Note: the PDK is modified. The flow below ran on IHP SG13G2 with a modified .lib file, in which the cells' delays, pin capacitances and power were randomly rescaled. The results are therefore not those of the original IHP SG13G2. The other PDK files (.lef, .gds, wire RC) are unchanged.

$ cat src/rtl/wb_trace_buffer.sv
// rtl/wb_trace_buffer.sv - show-ahead FIFO of retired register writes with commit/drop counters
// Optional WB_TRACE_DEDUP_EN suppresses a commit identical to the previous qualified one.
module wb_trace_buffer #(
  parameter int DEPTH = 16,
  parameter int PTR_W = 4,
  parameter int CNT_W = 32
) (
  input  logic             Clock,
  input  logic             Reset,
  input  logic             CaptureEn,
  input  logic             Flush,
  input  logic [31:0]      ProgramCounter,
  input  logic [31:0]      WriteData,
  input  logic             RegWrite,
  input  logic [4:0]       rDestSelected,
  input  logic             Stall,
  output logic             TraceValid,
  input  logic             TraceReady,
  output logic [31:0]      TracePC,
  output logic [4:0]       TraceDest,
  output logic [31:0]      TraceData,
  output logic [PTR_W:0]   Count,
  output logic             Full,
  output logic             Overflow,
  output logic [CNT_W-1:0] CommitCount,
  output logic [CNT_W-1:0] DropCount
);

  localparam logic [PTR_W:0] FULL_COUNT = (PTR_W+1)'(DEPTH);

  typedef struct packed {
    logic [31:0] pc;
    logic [4:0]  dest;
    logic [31:0] data;
  } entry_t;

  entry_t           mem [DEPTH];
  entry_t           in_entry;
  entry_t           head;
  logic [PTR_W-1:0] wr_ptr;
  logic [PTR_W-1:0] rd_ptr;
  logic             qualified;
  logic             commit;
  logic             push;
  logic             pop;
  logic             drop;

  assign in_entry  = '{pc: ProgramCounter, dest: rDestSelected, data: WriteData};
  assign qualified = CaptureEn && RegWrite && !Stall && (rDestSelected != 5'd0);

`ifdef WB_TRACE_DEDUP_EN
  entry_t last_entry;
  logic   last_valid;

  // A writeback held across a stall release shows up twice; only the first counts.
  assign commit = qualified && !(last_valid && (last_entry == in_entry));

  always_ff @(posedge Clock or negedge Reset) begin
    if (!Reset) begin
      last_valid <= 1'b0;
      last_entry <= '0;
    end else if (Flush) begin
      last_valid <= 1'b0;
      last_entry <= '0;
    end else if (qualified) begin
      last_valid <= 1'b1;
      last_entry <= in_entry;
    end
  end
`else
  assign commit = qualified;
`endif

  assign TraceValid = (Count != '0);
  assign Full       = (Count == FULL_COUNT);
  assign pop        = TraceValid && TraceReady;
  // A pop frees the slot in the same edge, so a full FIFO still accepts a push then.
  assign push       = commit && (!Full || pop);
  assign drop       = commit && Full && !pop;

  assign head      = mem[rd_ptr];
  assign TracePC   = TraceValid ? head.pc   : 32'd0;
  assign TraceDest = TraceValid ? head.dest : 5'd0;
  assign TraceData = TraceValid ? head.data : 32'd0;

  always_ff @(posedge Clock) begin
    if (push && !Flush) begin
      mem[wr_ptr] <= in_entry;
    end
  end

  always_ff @(posedge Clock or negedge Reset) begin
    if (!Reset) begin
      wr_ptr      <= '0;
      rd_ptr      <= '0;
      Count       <= '0;
      Overflow    <= 1'b0;
      CommitCount <= '0;
      DropCount   <= '0;
    end else if (Flush) begin
      wr_ptr      <= '0;
      rd_ptr      <= '0;
      Count       <= '0;
      Overflow    <= 1'b0;
      CommitCount <= '0;
      DropCount   <= '0;
    end else begin
      if (push) begin
        wr_ptr <= wr_ptr + PTR_W'(1);
      end
      if (pop) begin
        rd_ptr <= rd_ptr + PTR_W'(1);
      end
      if (push && !pop) begin
        Count <= Count + (PTR_W+1)'(1);
      end else if (pop && !push) begin
        Count <= Count - (PTR_W+1)'(1);
      end
      if (commit) begin
        CommitCount <= CommitCount + CNT_W'(1);
      end
      if (drop) begin
        DropCount <= DropCount + CNT_W'(1);
        Overflow  <= 1'b1;
      end
    end
  end

endmodule

$ cat config.mk
export PLATFORM = ihp-sg13g2
export DESIGN_NAME = wb_trace_buffer
export DESIGN_NICKNAME = d
export VERILOG_FILES = /design/src/rtl/wb_trace_buffer.sv
export SDC_FILE = /design/constraint.sdc
export NUM_CORES = 1
export LEC_CHECK = 0
export ABC_CLOCK_PERIOD_IN_PS = 2000
export BUFFER_PORTS_ARGS = -buffer_cell sg13g2_buf_2
export CAP_MARGIN = 20
export CORE_UTILIZATION = 61
export CTS_CLUSTER_DIAMETER = 120
export DETAILED_ROUTE_END_ITERATION = 10
export LIB_FILES = /design/modified/sg13g2_stdcell_typ_1p20V_25C.lib
export PLACE_DENSITY_LB_ADDON = 0.08
export SETUP_SLACK_MARGIN = 0.5
export SLEW_MARGIN = 20
export SYNTH_ARGS = -nofsm -noshare
export SYNTH_HDL_FRONTEND = slang
export SYNTH_SLANG_ARGS = --single-unit
$ cat constraint.sdc
create_clock -name Clock -period 2 [get_ports Clock]
set_input_delay 0 -clock Clock [delete_from_list [all_inputs] [get_ports Clock]]
set_output_delay 0 -clock Clock [all_outputs]
set_load 0.03 [all_outputs]
$ cat ihp-sg13g2_excerpts/config.mk
# From ihp-sg13g2/config.mk (excerpt)
# A value set with ?= is a default, which the design's own settings replace.
export DONT_USE_CELLS += \
sg13g2_lgcp_1 \
sg13g2_sighold \
sg13g2_slgcp_1 \
sg13g2_dfrbp_2
export MIN_ROUTING_LAYER    ?= Metal2
export MAX_ROUTING_LAYER    ?= Metal5
$ cat ihp-sg13g2_excerpts/tech.lef
# From ihp-sg13g2/lef/sg13g2_tech.lef (excerpt)
LAYER Metal1
  TYPE ROUTING ;
  DIRECTION HORIZONTAL ;
  PITCH 0.42 ;
  WIDTH 0.16 ;
END Metal1
LAYER Metal2
  TYPE ROUTING ;
  DIRECTION VERTICAL ;
  PITCH 0.48 ;
  WIDTH 0.20 ;
END Metal2
LAYER Metal3
  TYPE ROUTING ;
  DIRECTION HORIZONTAL ;
  PITCH 0.42 ;
  WIDTH 0.20 ;
END Metal3
LAYER Metal4
  TYPE ROUTING ;
  DIRECTION VERTICAL ;
  PITCH 0.48 ;
  WIDTH 0.20 ;
END Metal4
LAYER Metal5
  TYPE ROUTING ;
  DIRECTION HORIZONTAL ;
  PITCH 0.42 ;
  WIDTH 0.20 ;
END Metal5
# From ihp-sg13g2/lef/sg13g2_stdcell.lef (excerpt)
SITE CoreSite
  CLASS CORE ;
  SIZE 0.48 BY 3.78 ;
END CoreSite
$ cat ihp-sg13g2_excerpts/setRC.tcl
# From ihp-sg13g2/setRC.tcl (excerpt)
# Resistance in kohm and capacitance in pF, per um of wire. Final timing uses extracted values instead.
set_layer_rc -layer Metal2 -resistance 2.53519E-03 -capacitance 1.69121E-04
set_layer_rc -layer Metal3 -resistance 1.54329E-03 -capacitance 1.82832E-04
set_layer_rc -layer Metal4 -resistance 6.31424E-04 -capacitance 1.66454E-04
set_layer_rc -layer Metal5 -resistance 6.84051E-04 -capacitance 8.57431E-05
set_wire_rc -signal -resistance 2.07259E-03 -capacitance 1.73072E-04
set_wire_rc -clock -resistance 2.48603E-03 -capacitance 1.44812E-04
$ cat ihp-sg13g2_excerpts/modified/cells.lib
/* Modified .lib (not the original IHP SG13G2 values) */
/* An excerpt, not the whole library; the values are the modified ones that the flow read. Cells:
   for some kinds of gate, the type with the most instances after synthesis of the first run. Some
   cells of the worst setup path after layout of the first run are included. Delay tables are given
   for some arcs of that path, cut to the rows and columns near its slews and loads. Where several
   tables fit an arc's edges, the slowest sets its delay; tables that set no delay on this path are
   left out. The other tables are samples, cut to their first index points. Other cells, attributes
   and tables are omitted. */
/* /design/modified/sg13g2_stdcell_typ_1p20V_25C.lib (modified) */
library (sg13g2_stdcell_typ_1p20V_25C) {
  delay_model : table_lookup;
  capacitive_load_unit (1,pf);
  leakage_power_unit : "1pW";
  time_unit : "1ns";
  voltage_unit : "1V";
  nom_voltage : 1.2;
  power_lut_template (POWER_7x7ds1) {
    variable_1 : input_transition_time;
    variable_2 : total_output_net_capacitance;
  }
  lu_table_template (TIMING_DELAY_7x7ds1) {
    variable_1 : input_net_transition;
    variable_2 : total_output_net_capacitance;
  }
  power_lut_template (passive_POWER_7x1ds1) {
    variable_1 : input_transition_time;
  }
  cell (sg13g2_a21oi_1) {
    area : 9.072;
    cell_leakage_power : 70.9757;
    pin (Y) {
      direction : "output";
      function : "!((A1*A2)+B1)";
      max_capacitance : 0.3;
      timing () {
        related_pin : "A1";
        timing_sense : negative_unate;
        timing_type : combinational;
        cell_rise (TIMING_DELAY_7x7ds1) {
          index_1 ("0.0186, 0.0966, 0.174");
          index_2 ("0.001, 0.0234, 0.039");
          values ( \
            "0.0389355, 0.148323, 0.223051", \
            "0.0602977, 0.175264, 0.250344", \
            "0.0719914, 0.197915, 0.27395" \
          );
        }
      }
    }
    pin (A1) {
      direction : "input";
      capacitance : 0.00295364;
    }
    pin (A2) {
      direction : "input";
      capacitance : 0.0029885;
    }
    pin (B1) {
      direction : "input";
      capacitance : 0.00282072;
    }
  }
  cell (sg13g2_and2_1) {
    area : 9.072;
    cell_leakage_power : 125.225;
    pin (X) {
      direction : "output";
      function : "(A*B)";
      max_capacitance : 0.3;
    }
    pin (A) {
      direction : "input";
      capacitance : 0.00190692;
    }
    pin (B) {
      direction : "input";
      capacitance : 0.00190209;
    }
  }
  cell (sg13g2_and3_2) {
    area : 12.7008;
    pin (X) {
      direction : "output";
      function : "(A*B*C)";
      max_capacitance : 0.6;
      timing () {
        related_pin : "A";
        timing_sense : positive_unate;
        timing_type : combinational;
        cell_fall (TIMING_DELAY_7x7ds1) {
          index_1 ("0.0186, 0.0966");
          index_2 ("0.001, 0.0468");
          values ( \
            "0.0599868, 0.113695", \
            "0.0918958, 0.146423" \
          );
        }
      }
    }
    pin (A) {
      direction : "input";
      capacitance : 0.00191585;
    }
    pin (B) {
      direction : "input";
      capacitance : 0.00189297;
    }
    pin (C) {
      direction : "input";
      capacitance : 0.00189588;
    }
  }
  cell (sg13g2_buf_1) {
    area : 7.2576;
    cell_leakage_power : 97.079;
    pin (X) {
      direction : "output";
      function : "A";
      max_capacitance : 0.3;
      internal_power () {
        related_pin : "A";
        rise_power (POWER_7x7ds1) {
          index_1 ("0.0186, 0.0966");
          index_2 ("0.001, 0.0234");
          values ( \
            "0.00285721, 0.00306221", \
            "0.00272152, 0.00288955" \
          );
        }
      }
    }
    pin (A) {
      direction : "input";
      capacitance : 0.00212759;
    }
  }
  cell (sg13g2_buf_2) {
    area : 9.072;
    pin (X) {
      direction : "output";
      function : "A";
      max_capacitance : 0.6;
      timing () {
        related_pin : "A";
        timing_sense : positive_unate;
        timing_type : combinational;
        cell_fall (TIMING_DELAY_7x7ds1) {
          index_1 ("0.174, 0.3294, 0.6408");
          index_2 ("0.001, 0.0468, 0.078");
          values ( \
            "0.176926, 0.271424, 0.323073", \
            "0.226058, 0.327503, 0.379067", \
            "0.292539, 0.406689, 0.459678" \
          );
        }
      }
    }
    pin (A) {
      direction : "input";
      capacitance : 0.0024621;
    }
  }
  cell (sg13g2_dfrbpq_1) {
    area : 48.9888;
    cell_leakage_power : 326.73;
    pin (Q) {
      direction : "output";
      function : "IQ";
      max_capacitance : 0.3;
    }
    pin (CLK) {
      direction : "input";
      capacitance : 0.00276968;
      internal_power () {
        rise_power (passive_POWER_7x1ds1) {
          index_1 ("0.0186, 0.0966, 0.174");
          values ( \
            "0.00684902, 0.00660951, 0.00662588" \
          );
        }
      }
    }
    pin (D) {
      direction : "input";
      capacitance : 0.00141962;
    }
    pin (RESET_B) {
      direction : "input";
      capacitance : 0.00508666;
    }
    ff (IQ,IQN) {
      clear : "RESET_B'";
      clocked_on : "CLK";
      next_state : "D";
    }
  }
  cell (sg13g2_dfrbpq_2) {
    area : 50.8032;
    pin (Q) {
      direction : "output";
      function : "IQ";
      max_capacitance : 0.6;
      timing () {
        related_pin : "CLK";
        timing_sense : non_unate;
        timing_type : rising_edge;
        cell_rise (TIMING_DELAY_7x7ds1) {
          index_1 ("0.0186, 0.0966");
          index_2 ("0.001, 0.0468");
          values ( \
            "0.130634, 0.186611", \
            "0.159922, 0.215892" \
          );
        }
      }
    }
    pin (CLK) {
      direction : "input";
      capacitance : 0.00277906;
    }
    pin (D) {
      direction : "input";
      capacitance : 0.00142328;
    }
    pin (RESET_B) {
      direction : "input";
      capacitance : 0.00513072;
    }
    ff (IQ,IQN) {
      clear : "RESET_B'";
      clocked_on : "CLK";
      next_state : "D";
    }
  }
  cell (sg13g2_inv_1) {
    area : 5.4432;
    cell_leakage_power : 40.322;
    pin (Y) {
      direction : "output";
      function : "!(A)";
      max_capacitance : 0.3;
      timing () {
        related_pin : "A";
        timing_sense : negative_unate;
        timing_type : combinational;
        cell_rise (TIMING_DELAY_7x7ds1) {
          index_1 ("0.0186, 0.0966, 0.174");
          index_2 ("0.001, 0.0234");
          values ( \
            "0.0287906, 0.118856", \
            "0.0557668, 0.178331", \
            "0.069243, 0.225442" \
          );
        }
      }
    }
    pin (A) {
      direction : "input";
      capacitance : 0.00235131;
    }
  }
  cell (sg13g2_mux2_1) {
    area : 18.144;
    cell_leakage_power : 248.802;
    pin (X) {
      direction : "output";
      function : "(!S*A0)+(S*A1)";
      max_capacitance : 0.3;
      timing () {
        related_pin : "S";
        timing_sense : negative_unate;
        timing_type : combinational;
        when : "(A0 * !A1)";
        cell_rise (TIMING_DELAY_7x7ds1) {
          index_1 ("0.0186, 0.0966");
          index_2 ("0.001, 0.0234");
          values ( \
            "0.105161, 0.168172", \
            "0.135465, 0.19857" \
          );
        }
      }
      internal_power () {
        related_pin : "S";
        rise_power (POWER_7x7ds1) {
          index_1 ("0.0186, 0.0966, 0.174");
          index_2 ("0.001, 0.0234");
          values ( \
            "0.00653527, 0.00680931", \
            "0.00646951, 0.00672965", \
            "0.00644705, 0.00665621" \
          );
        }
      }
    }
    pin (A0) {
      direction : "input";
      capacitance : 0.002002;
    }
    pin (A1) {
      direction : "input";
      capacitance : 0.00207692;
    }
    pin (S) {
      direction : "input";
      capacitance : 0.00363622;
    }
  }
  cell (sg13g2_nand3_1) {
    area : 9.072;
    pin (Y) {
      direction : "output";
      function : "!(A*B*C)";
      max_capacitance : 0.3;
      timing () {
        related_pin : "C";
        timing_sense : negative_unate;
        timing_type : combinational;
        cell_fall (TIMING_DELAY_7x7ds1) {
          index_1 ("0.3294, 0.6408, 1.263");
          index_2 ("0.0234, 0.039");
          values ( \
            "0.292475, 0.391586", \
            "0.366666, 0.477605", \
            "0.480843, 0.615108" \
          );
        }
      }
    }
    pin (A) {
      direction : "input";
      capacitance : 0.00241901;
    }
    pin (B) {
      direction : "input";
      capacitance : 0.00252797;
    }
    pin (C) {
      direction : "input";
      capacitance : 0.0025025;
    }
  }
  cell (sg13g2_nand4_1) {
    area : 10.8864;
    cell_leakage_power : 61.3531;
    pin (Y) {
      direction : "output";
      function : "!(A*B*C*D)";
      max_capacitance : 0.3;
    }
    pin (A) {
      direction : "input";
      capacitance : 0.00241167;
    }
    pin (B) {
      direction : "input";
      capacitance : 0.00252869;
    }
    pin (C) {
      direction : "input";
      capacitance : 0.00254442;
    }
    pin (D) {
      direction : "input";
      capacitance : 0.00251945;
    }
  }
  cell (sg13g2_nor2_1) {
    area : 7.2576;
    cell_leakage_power : 40.6325;
    pin (Y) {
      direction : "output";
      function : "!(A+B)";
      max_capacitance : 0.3;
    }
    pin (A) {
      direction : "input";
      capacitance : 0.00291905;
    }
    pin (B) {
      direction : "input";
      capacitance : 0.0028023;
    }
  }
  cell (sg13g2_nor4_2) {
    area : 21.7728;
    pin (Y) {
      direction : "output";
      function : "!(A+B+C+D)";
      max_capacitance : 0.6;
      timing () {
        related_pin : "C";
        timing_sense : negative_unate;
        timing_type : combinational;
        cell_rise (TIMING_DELAY_7x7ds1) {
          index_1 ("0.0186, 0.0966");
          index_2 ("0.001, 0.0468, 0.078");
          values ( \
            "0.121681, 0.487453, 0.732761", \
            "0.153169, 0.522197, 0.768247" \
          );
        }
      }
    }
    pin (A) {
      direction : "input";
      capacitance : 0.00552852;
    }
    pin (B) {
      direction : "input";
      capacitance : 0.00548847;
    }
    pin (C) {
      direction : "input";
      capacitance : 0.00544518;
    }
    pin (D) {
      direction : "input";
      capacitance : 0.00531261;
    }
  }
  cell (sg13g2_o21ai_1) {
    area : 9.072;
    cell_leakage_power : 125.374;
    pin (Y) {
      direction : "output";
      function : "!((A1+A2)*B1)";
      max_capacitance : 0.3;
      timing () {
        related_pin : "A1";
        timing_sense : negative_unate;
        timing_type : combinational;
        cell_rise (TIMING_DELAY_7x7ds1) {
          index_1 ("0.0186, 0.0966, 0.174");
          index_2 ("0.001, 0.0234, 0.039");
          values ( \
            "0.0815466, 0.272825, 0.4038", \
            "0.116325, 0.312359, 0.44368", \
            "0.138938, 0.346193, 0.477995" \
          );
        }
      }
    }
    pin (A1) {
      direction : "input";
      capacitance : 0.0034727;
    }
    pin (A2) {
      direction : "input";
      capacitance : 0.00344082;
    }
    pin (B1) {
      direction : "input";
      capacitance : 0.00330592;
    }
  }
  cell (sg13g2_or3_1) {
    area : 12.7008;
    cell_leakage_power : 60.9615;
    pin (X) {
      direction : "output";
      function : "(A+B+C)";
      max_capacitance : 0.3;
      timing () {
        related_pin : "A";
        timing_sense : positive_unate;
        timing_type : combinational;
        cell_rise (TIMING_DELAY_7x7ds1) {
          index_1 ("0.0186, 0.0966, 0.174");
          index_2 ("0.001, 0.0234");
          values ( \
            "0.071012, 0.145417", \
            "0.115986, 0.190825", \
            "0.146563, 0.222603" \
          );
        }
      }
    }
    pin (A) {
      direction : "input";
      capacitance : 0.00197161;
    }
    pin (B) {
      direction : "input";
      capacitance : 0.001921;
    }
    pin (C) {
      direction : "input";
      capacitance : 0.00182634;
    }
  }
  cell (sg13g2_tiehi) {
    area : 7.2576;
    cell_leakage_power : 44.7109;
    pin (L_HI) {
      direction : "output";
      function : "1";
    }
  }
  cell (sg13g2_xor2_1) {
    area : 14.5152;
    cell_leakage_power : 140.461;
    pin (X) {
      direction : "output";
      function : "(A^B)";
      max_capacitance : 0.3;
      timing () {
        related_pin : "A";
        timing_sense : non_unate;
        timing_type : combinational;
        cell_rise (TIMING_DELAY_7x7ds1) {
          index_1 ("0.0186, 0.0966");
          index_2 ("0.001, 0.0234");
          values ( \
            "0.0704714, 0.2288", \
            "0.104808, 0.26852" \
          );
        }
      }
    }
    pin (A) {
      direction : "input";
      capacitance : 0.00459622;
    }
    pin (B) {
      direction : "input";
      capacitance : 0.00410849;
    }
  }
}
Results with the modified .lib:
* The excerpt's cells in the synthesized netlist of the first run
** Instances and area
- dfrbpq_1 :: number 1182, total area 57904.8 µm²
- mux2_1 :: number 1118, total area 20285.0 µm²
- buf_1 :: number 256, total area 1857.9 µm²
- and2_1 :: number 80, total area 725.8 µm²
- buf_2 :: number 66, total area 598.8 µm²
- nor2_1 :: number 49, total area 355.6 µm²
- a21oi_1 :: number 38, total area 344.7 µm²
- o21ai_1 :: number 36, total area 326.6 µm²
- nand4_1 :: number 28, total area 304.8 µm²
- nand3_1 :: number 28, total area 254.0 µm²
- or3_1 :: number 25, total area 317.5 µm²
- xor2_1 :: number 20, total area 290.3 µm²
- inv_1 :: number 15, total area 81.6 µm²
- nor4_2 :: number 5, total area 108.9 µm²
- and3_2 :: number 4, total area 50.8 µm²
- tiehi :: number 1, total area 7.3 µm²
- other types (18) :: number 562, total area 16427.5 µm²
- total :: number 3513, total area 100241.9 µm²

* Worst setup path after layout of the first run, arc by arc
With extracted wires. A load is pins plus wire; the timer also models wire resistance, so a delay can differ from the table's value at that load.
** Start of the path
- Kind :: reg-to-reg
- Launch clock arrival :: 0.6262 ns
** Arcs
- dfrbpq_2 :: arc CLK -> Q, edges rise -> rise, input wire delay 0.0000 ns, slew at the input 0.0345 ns, load capacitance 0.0219 pF, arc delay 0.1621 ns, output arrival 0.7882 ns
- buf_8 :: arc A -> X, edges rise -> rise, input wire delay 0.0002 ns, slew at the input 0.0441 ns, load capacitance 0.0120 pF, arc delay 0.1059 ns, output arrival 0.8944 ns
- buf_8 :: arc A -> X, edges rise -> rise, input wire delay 0.0001 ns, slew at the input 0.0303 ns, load capacitance 0.0116 pF, arc delay 0.0959 ns, output arrival 0.9904 ns
- nor3_2 :: arc B -> Y, edges rise -> fall, input wire delay 0.0002 ns, slew at the input 0.0290 ns, load capacitance 0.0115 pF, arc delay 0.0562 ns, output arrival 1.0468 ns
- and3_2 :: arc A -> X, edges fall -> fall, input wire delay 0.0002 ns, slew at the input 0.0561 ns, load capacitance 0.0366 pF, arc delay 0.1168 ns, output arrival 1.1638 ns
- buf_1 :: arc A -> X, edges fall -> fall, input wire delay 0.0010 ns, slew at the input 0.0602 ns, load capacitance 0.0110 pF, arc delay 0.1390 ns, output arrival 1.3038 ns
- nor4_2 :: arc C -> Y, edges fall -> rise, input wire delay 0.0002 ns, slew at the input 0.0636 ns, load capacitance 0.0256 pF, arc delay 0.3372 ns, output arrival 1.6413 ns
- nand3_1 :: arc C -> Y, edges rise -> fall, input wire delay 0.0006 ns, slew at the input 0.3548 ns, load capacitance 0.0267 pF, arc delay 0.3197 ns, output arrival 1.9615 ns
- buf_2 :: arc A -> X, edges fall -> fall, input wire delay 0.0004 ns, slew at the input 0.2566 ns, load capacitance 0.0230 pF, arc delay 0.2499 ns, output arrival 2.2119 ns
- buf_16 :: arc A -> X, edges fall -> fall, input wire delay 0.0006 ns, slew at the input 0.0787 ns, load capacitance 0.1312 pF, arc delay 0.1646 ns, output arrival 2.3770 ns
- buf_16 :: arc A -> X, edges fall -> fall, input wire delay 0.0087 ns, slew at the input 0.0625 ns, load capacitance 0.0514 pF, arc delay 0.1354 ns, output arrival 2.5211 ns
- mux2_1 :: arc S -> X, edges fall -> rise, input wire delay 0.0017 ns, slew at the input 0.0386 ns, load capacitance 0.0047 pF, arc delay 0.1234 ns, output arrival 2.6463 ns
** At the end point
- Arrival :: 2.6463 ns
- Data required time :: 2.5370 ns
- Slack :: -0.1093 ns

Results with the modified .lib:
==> flow_results.org, run 1 <==
** Route
- Number of design-rule violations left by the first detailed-router iteration :: 1548
- Total number of vias :: 32600
- Initial DRT Pass Iterations :: 5
- Dividing the detail-routed wire length by the instance count gives 35.3 um.
- Overall routed net length :: 189 mm
- Dividing the detail-routed via count by the number of cells gives 6.06.
- DRC violation count after routing :: 0
- The count of nets left with antenna violations once routing finished came out at 0.

** GRT
- The number of global-route vias before repair came to 35200.
- Entering global routing, the biggest net connects 17 pins.
- Number of antenna violations at the first check in global routing :: 1
- Wire length of the first global-routing pass :: 274 mm
- Summed over all layers, the global routing overflow is 0.
- Across every metal layer, demand over resource in global routing totals 11.9%.

** STA
- In the finished design, the share of the clock period the worst path needs comes to 105%.
- Transition time at the pin with the least slew margin :: 0.414 ns
- Summed over all failing endpoints, the final setup total negative slack is -6.08 ns.
- For this run, the top clock speed supported by timing is 474 MHz.
- Minimum clock period after layout :: 2.11 ns
- Relative max-transition margin :: 83.5%
- The final number of hold-violating endpoints is 0.
- The number of max-slew violations in the final report came to 0.
- Setup violations remaining at the end of the flow were counted as 126.
- Final worst clock skew :: 0.0197 ns
- Final worst-path setup slack :: -0.109 ns
- Setup repair after global routing could not meet its margin everywhere.
- Number of max-fanout violations in the final report :: 1

** Clock network
- At the later pin of the worst-skew pair, clock insertion delay measures 0.65 ns.
- Clock tree from TritonCTS :: done
- Clock transition at the registers of the reported paths :: 0.04 ns
- H-Tree Depth :: 5
- Buffers inserted during clock tree synthesis total 197.
- The clock passes through at most 4 buffers.
- Clock net sink count :: 1182
- Clock tree root buffer cell :: sg13g2_buf_16

** Hold path
- Along the worst hold path, the cell count comes to 3.
- The path class of the tightest hold or removal check is input port to flop.

** Yosys
- After synthesis, the mean cell area works out to 28.5 um2.
- For this run, the number of Yosys warnings is 1.
- The share of synthesized area in the top cell type comes to 57.8%.
- Main area contributors after synthesis :: sg13g2_dfrbpq_1, sg13g2_mux2_1, sg13g2_mux4_1, sg13g2_buf_1, sg13g2_buf_4
- Register bit count reported by yosys :: 1182
- Leading register cell type out of synthesis :: sg13g2_dfrbpq_1
- List of most frequent post-synthesis cells :: sg13g2_dfrbpq_1, sg13g2_mux2_1, sg13g2_mux4_1
- Distinct cell type count after synthesis :: 34
- The synthesized netlist occupies a cell area of 100000 um2.
- Summing the sequential cell areas from Yosys gives 57.8% of the chip area.
- Most repeated cell in the gate-level netlist after synthesis :: sg13g2_dfrbpq_1
- The cell count after synthesis came out at 3513.
- The largest total area in the synthesized netlist belongs to sg13g2_dfrbpq_1.

** Cells and area
- Filler Cells Inserted :: 4917
- Fin area :: 132000 um2
- 0 antenna diodes ended up in the layout.
- Share of final-layout standard cells stronger than drive strength 1 :: 16.1%
- After the flow finishes, the layout carries non-filler instances totaling 5370.
- Relative to the synthesized area, the layout overhead comes to 31.5%.
- Nets :: 5435

** Critical path
- Worst reg2reg setup slack :: -0.11 ns
- CP cell instances :: buf_8, buf_8, nor3_2, and3_2, buf_1, nor4_2, nand3_1, buf_2, buf_16, buf_16, mux2_1
- In this run the worst path has a maximum fanout of 8.
- Category of the worst setup path capture point :: flop
- Critical Path RT :: 2.54 ns
- The largest individual stage delay along the critical path comes from the cell sg13g2_nor4_2.
- The worst register-to-register path begins at Count[0].
- Start-to-end type of the worst setup path :: flop to flop
- In this run the worst setup path terminates at mem[14][15].
- Worst R2R Path Depth :: 11
- The endpoint identified for the worst register-to-register timing path is mem[14][15].
- In this design, the stage delay of the slowest critical-path cell is 0.34 ns.
- Data arrives at the worst endpoint at 2.65 ns.
- The most critical setup path has its startpoint at Count[0].
- Family with the most delay on the worst path :: buffers and inverters
- Kind of start point of the critical path :: flop
- In this run the number of cells on the critical path is 11.
- Bufs and invs on worst path :: 6

** Power
- Switching power as a share of total power :: 25.5%
- The clock network accounts for 33.1% of the total power.
- Leakage :: 2610 nW
- Gate power share :: 20.8%
- The design draws 44.5 mW.
- Peak supply drop :: 9240 uV
- Internal cell power :: 33.2 mW
- Dividing total power by cell area gives a power density of 338 nW/um2.
- Registers are responsible for 46.1% of the overall power.
- For this design the total switching power over the nets is 11.3 mW.

** Status
- Failing checks :: max-fanout violations, negative setup slack
- Outcome :: complete, but fails checks

** Place
- Pre-CTS setup slack :: 0.0705 ns
- Dpl hpwl :: 132 mm
- The number of placed instances, taps included, is 4962.
- Buffers on Ports :: 216
- Routability-driven placement finished with a final weighted congestion of 0.510.
- Summing all placed instances gives a cell area of 113000 um2.

** Die
- Core area :: 162000 um2
- Die ar. :: 194000 um2
- The floorplan step set the die height to 440 um.
- Row generation in the floorplan step produced 106 rows.
- Initial Utilization :: 61.8%
- TAP cells :: 0
- Number of ports placed on the die boundary :: 217
- Width of the die :: 440 um

** Flow run
- Total of max-cap violations :: 0
metrics by stage:
step	hold WS, ns	utilization (%)
global placement	0.201	69.5
finish	0.110	81.3
floorplan	0.0757	-
CTS	0.00756	78.6
global route	-0.00361	81.3
detailed placement	0.202	69.5
how the worst min path moves through the flow:
| stage | startpoint | end | slack [ns] |
|---|---|---|---|
| after floorplan | Reset | CommitCount[0] | 0.08 |
| after global placement | WriteData[22] | mem[0][22] | 0.20 |
| after detailed placement | WriteData[22] | mem[0][22] | 0.20 |
| after CTS | ProgramCounter[10] | mem[5][47] | 0.008 |
| after global routing | ProgramCounter[12] | mem[7][49] | -0.004 |
| final | WriteData[22] | mem[0][22] | 0.11 |
area by class of cell:
type	count	area, um2	area share, %
sequential	1182	57900	43.9
clock inverter	1	7.26	0.00551
inverter	16	88.9	0.0674
tie	1104	8010	6.08
timing repair buffer	985	18700	14.2
multi-input combinational	1873	37600	28.5
clock buffer	209	9480	7.19
flip-flops by register name, indices dropped and copies added (netlist names):
register / cells
mem: 1104
Overflow: 1
wr_ptr: 4
CommitCount: 32
Count: 5
DropCount: 32
rd_ptr: 4
cell families (layout without fill, tap and decap cells):
logic type | count (synthesis) | in the layout | synth area share, %
compound gates | 79 | 79 | 0.728
xor+xnor | 30 | 30 | 0.434
buf+inv | 457 | 1211 | 4.80
flops | 1182 | 1182 | 57.8
mux | 1463 | 1463 | 33.3
other cells | 1 | 1104 | 0.00724
simple gates | 301 | 301 | 2.92
timing repair:
item / 4_1_cts / 5_1_grt
setup buffers: 48 / 72
pin swaps: 18 / 24
resized for setup: 401 / 297
hold buffers: 74 / 4
endpoints found under the setup margin: 1095 / 1241
gates cloned: 0 / 0
hold endpoints to repair: 1079 / 5
tightest hold or removal path, cell delays in order:
cell,delay (ns)
sg13g2_dlygate4sd3_1,0.50
sg13g2_buf_2,0.12
sg13g2_mux2_1,0.08
metal layers:
layer	wire length (um)	vias up	track usage, %	share of wire [%]
Metal2	101000	15300	27.9	53
Metal3	86100	425	20.4	45
Metal1	-	16800	-	-
Metal4	2480	7	0.152	1.3
Metal5	58	-	0	0.031
cells in the final DEF, fill, tap and decap left out, drive strengths merged:
cell type	instances
dlygate4sd3	78
o21ai	36
nand4	28
and2	80
and4	9
xor2	20
nor4	9
nor3	15
a21o	2
nor2	49
a22oi	3
mux4	345
nand3b	6
mux2	1118
nand2b	2
and3	8
nor2b	13
xnor2	10
or3	25
nand2	28
tiehi	1104
dfrbpq	1182
a21oi	38
inv	17
buf	1116
nand3	28
or4	1
power by group through the flow:
stage	logic, mW	clock network [mW]	registers [mW]
6_report	9.26	14.7	20.5
5_1_grt	9.77	15.6	20.5
4_1_cts	8.72	14.7	20.5
3_5_place_dp	7.71	0	20.7
3_3_place_gp	7.69	0	20.7
2_1_floorplan	5.92	0	20.6
(Power assumes the default switching activity.)
==> run 2, diff against run 1 <==
BUFFER_PORTS_ARGS = not set   (was -buffer_cell sg13g2_buf_2)
CORE_UTILIZATION = 62   (was 61)
DONT_BUFFER_PORTS = 1   (was not set)
Results with the modified .lib:
==> run 2 against run 1 <==
The flow finishes with violations (negative hold slack, max-fanout violations, negative setup slack). Flip-flop and latch count unchanged. Die area shrank 1.5%. Critical path depth unchanged. Utilization shrank 1.1 points. Via count is 0.41% lower. Setup slack got worse by 0.24 ns. Cell count is 3.0% lower. Combinational power down 4.5%. Largest cell class unchanged. Count of clock-buffer cells in the layout is the same. Critical path type is now flop to output pin.
==> flow_results.org, run 2 (synthesis gave the netlist of run 1 again) <==
** Status
- Outcome :: complete, but fails checks
- Failing checks :: negative hold slack, max-fanout violations, negative setup slack

** Clock network
- Number of buffers created by CTS :: 197 (unchanged)
- Clock Latency Late Sink :: 0.63 ns (-0.02 ns)
- The clock-pin slew of the registers on the worst-case setup and hold paths was 0.04 ns (about the same).
- The clock sink count came to 1182 (unchanged).
- H-Tree Depth :: 5 (unchanged)
- The buffer levels on the longest clock path is 4 (unchanged).
- Clock tree from TritonCTS :: done
- The root buffer cell chosen for the clock tree is sg13g2_buf_16.

** GRT
- Gr ovfl total :: 0 (unchanged)
- The global-route total usage across every layer was 11.9% (-0.077 points).
- The number of global-route vias before repair was 33500 (-4.8%).
- The initial antenna violation count came to 1 (unchanged).
- The first-pass GRT wire length came to 266 mm (-2.7%).
- Largest net degree at the start of global routing :: 93 (+76)

** Cells and area
- The fraction of final layout cells sized beyond drive strength 1 came to 13.3% (-2.8 points).
- Synth-to-layout area growth :: 28.8%
- The number of nets in the final layout is 5272 (-3.0%).
- The number of antenna diodes was 0 (unchanged).
- The area of all placed cells without fillers was 129000 um2 (-2.0%).
- The number of flip-flops in the largest register was 1104 (unchanged).
- The largest registers in the layout are mem: 1104 flops, CommitCount: 32 flops, DropCount: 32 flops.
- Commonest cells after routing, fill and taps aside :: sg13g2_dfrbpq_1, sg13g2_mux2_1, sg13g2_tiehi, sg13g2_buf_16, sg13g2_mux4_1
- The filler-free cell count of the finished design came to 5207 (-3.0%).
- Leaving out fill and tap cells, the most frequent cell in the layout is sg13g2_dfrbpq_1.
- Top reg by flops :: mem

** Critical path
- The worst setup path is captured at an output pin.
- Critical Path RT :: 2.00 ns (-0.54 ns)
- For this design, the slowest cell found on the critical path is sg13g2_nor4_2.
- The biggest fanout along the worst timing path is 8 (unchanged).
- Cell mode on critical path :: sg13g2_buf_1
- Kind of start point of the critical path :: flop
- Bufs and invs on worst path :: 9 (+3)
- The highest cell delay on the worst timing path is 0.24 ns (-0.10 ns).
- The data arrival time of the critical path came to 2.35 ns (-0.30 ns).
- The total stage count of the critical path came to 11 (unchanged).
- Family with the most delay on the worst path :: buffers and inverters
- The setup path with the least slack is of type flop to output pin.
- The depth of the most critical reg-to-reg path is 10 (-1).
- Walking the worst path, the cells encountered are nor4_2, buf_1, buf_2, buf_1, buf_1, buf_1, buf_1, buf_1, buf_1, buf_2, and2_2.

** STA
- The worst hold slack came to -0.556 ns (-0.666 ns).
- Count of final hold-check violations :: 78 (+78)
- The setup-violating endpoint count in the final report was 356 (+180%).
- The share of the clock period used by the worst path is 118% (+12 points).
- Fmax :: 425 MHz (-10%)
- The max-fanout violation count is 2 (+1).
- Relative max-transition margin :: 81.0% (-2.5 points)
- Total count of max-transition violations in the final report :: 0 (unchanged)
- The pin slew with the least headroom to its limit was 0.476 ns (+0.0616 ns).
- Final worst clock skew :: 0.0131 ns (-0.00661 ns)
- Setup repair after global routing could not meet its margin everywhere.
- Minimum clock period after layout :: 2.35 ns (+0.245 ns)
- Final worst-path setup slack :: -0.354 ns (-0.245 ns)

** Power
- The worst-case vdd ir drop came to 6210 uV (-33%).
- The sequential cell fraction of total power was 46.5% (+0.4 points).
- Net Switching :: 11.3 mW (-0.41%)
- The switching share of power was 25.6% (+0.083 points).
- The cell-internal power came to 32.9 mW (-0.85%).
- Share of total power in the clock network :: 33.5% (+0.4 points)
- Power per cell area :: 342 nW/um2 (+1.3%)
- The leakage component of the power was 2620 nW (+0.61%).
- Gate power share :: 20.0% (-0.8 points)

** Hold path
- The tightest min-delay check is of the input port to async pin type.

** Route
- The detailed-routed wire length on Metal3 came to 86.2 mm (+0.16%).
- Routed wire length per instance :: 37.0 um (+5.0%)
- DRC violation count after routing :: 0 (unchanged)
- The count of nets left with antenna violations after detail routing came to 0 (unchanged).
- Metal4 Wirelength :: 3.08 mm (+24%)
- The detailed-router iteration count before antenna repair was 4 (-1).
- Number of design-rule violations left by the first detailed-router iteration :: 1661 (+7.3%)
- Overall routed net length :: 193 mm (+1.8%)
- The count of vias placed by the detailed router came to 32400 (-0.41%).
- The post-detailed-route via-to-cell ratio came to 6.23 (+2.7%).
- Routed length on Metal2 :: 104 mm (+2.7%)

** Die
- Die ar. :: 191000 um2 (-1.5%)
- The x dimension of the die came to 437 um (-0.74%).
- The number of tapcells was 0 (unchanged).
- Core area :: 161000 um2 (-0.71%)
- The height of the die was 437 um (-0.74%).
- The count of boundary I/O pins came to 217 (unchanged).
- Initial Utilization :: 62.3% (+0.44 points)
- The cell row count was 106 (unchanged).

** Place
- Global placer's final weighted congestion :: 0.471 (-7.6%)
- Post-place instance area :: 108000 um2 (-3.7%)
- The estimated wirelength of the detail-placed design is 123 mm (-6.9%).
- The quantity of I/O buffers inserted on ports is 0 (-100%).
- The post-placement cell count is 4553 (-8.2%).

** Flow run
- Total of max-cap violations :: 0 (unchanged)
run 2: cell count changes in the layout (fill, tap and decap cells not counted), moves of 24 or more:
cell and delta:
sg13g2_buf_16 -27, sg13g2_and2_1 -56, sg13g2_buf_4 -26, sg13g2_buf_8 -30, sg13g2_buf_1 +24, sg13g2_and2_2 +56
sg13g2_buf_2 -143, sg13g2_dlygate4sd3_1 +37
run 2: what timing repair did:
item                                    in CTS  in global routing
pin swaps                                   28                 27
setup buffers                               68                107
endpoints found under the setup margin    1196               1244
hold buffers                                95                 23
cloned                                       0                  0
hold endpoints to repair                  1260                205
resized for setup                          364                292
run 2: stage by stage:
stage / power (mW) / utilization (%) / TNS, ns / worst slack [ns]
3_3_place_gp: 27.9 / 67.4 / -0.0413 / -0.0113
2_1_floorplan: 26.5 / - / 0 / 0.352
6_report: 44.2 / 80.2 / -34.59 / -0.354
3_5_place_dp: 27.9 / 67.4 / -0.0519 / -0.0137
4_1_cts: 43.7 / 76.5 / -7.10 / -0.212
5_1_grt: 45.6 / 80.2 / -65.96 / -0.578
run 2: power groups by stage:
| stage | logic, mW | clock network [mW] | registers (mW) |
|---|---|---|---|
| 4_1_cts | 8.44 | 14.8 | 20.5 |
| 6_report | 8.84 | 14.8 | 20.5 |
| 2_1_floorplan | 5.92 | 0 | 20.6 |
| 5_1_grt | 9.31 | 15.7 | 20.6 |
| 3_3_place_gp | 7.15 | 0 | 20.7 |
| 3_5_place_dp | 7.17 | 0 | 20.7 |
run 2: worst paths after layout:
kind                                        to   startpoint  slack (ns)
worst max-delay path                      Full     Count[1]       -0.35
worst min-delay path            CommitCount[3]        Reset       -0.56
worst max register to register      mem[1][68]     Count[3]       -0.10
worst min register to register     mem[12][28]  mem[12][28]        0.25
max in group asynchronous            rd_ptr[3]        Reset        2.52
min in group Clock               DropCount[15]     RegWrite        0.05
run 2: layer usage:
metal	global-route usage, %	up-vias	part of all wire (%)
Metal1	-	16500	-
Metal2	28.2	15400	54
Metal3	19.9	460	45
Metal4	0.0871	12	1.6
Metal5	0	-	0.018
run 2: worst reg2reg max path: stages, from the launching register on:
cell	delay, ns
sg13g2_dfrbpq_2	0.22
sg13g2_nor2_1	0.10
sg13g2_and3_2	0.17
sg13g2_nor4_2	0.32
sg13g2_buf_1	0.22
sg13g2_buf_1	0.14
sg13g2_nand3_1	0.22
sg13g2_buf_1	0.20
sg13g2_buf_8	0.15
sg13g2_buf_16	0.13
sg13g2_mux2_1	0.13
run 2: area by class of cell:
type / count / area [um2]
clock buffer: 209 / 9480
fill: 4947 / 31900
tie: 1104 / 8010
timing repair buffer: 822 / 15900
multi-input combinational: 1873 / 37700
clock inverter: 1 / 7.26
inverter: 16 / 92.5
sequential: 1182 / 57900
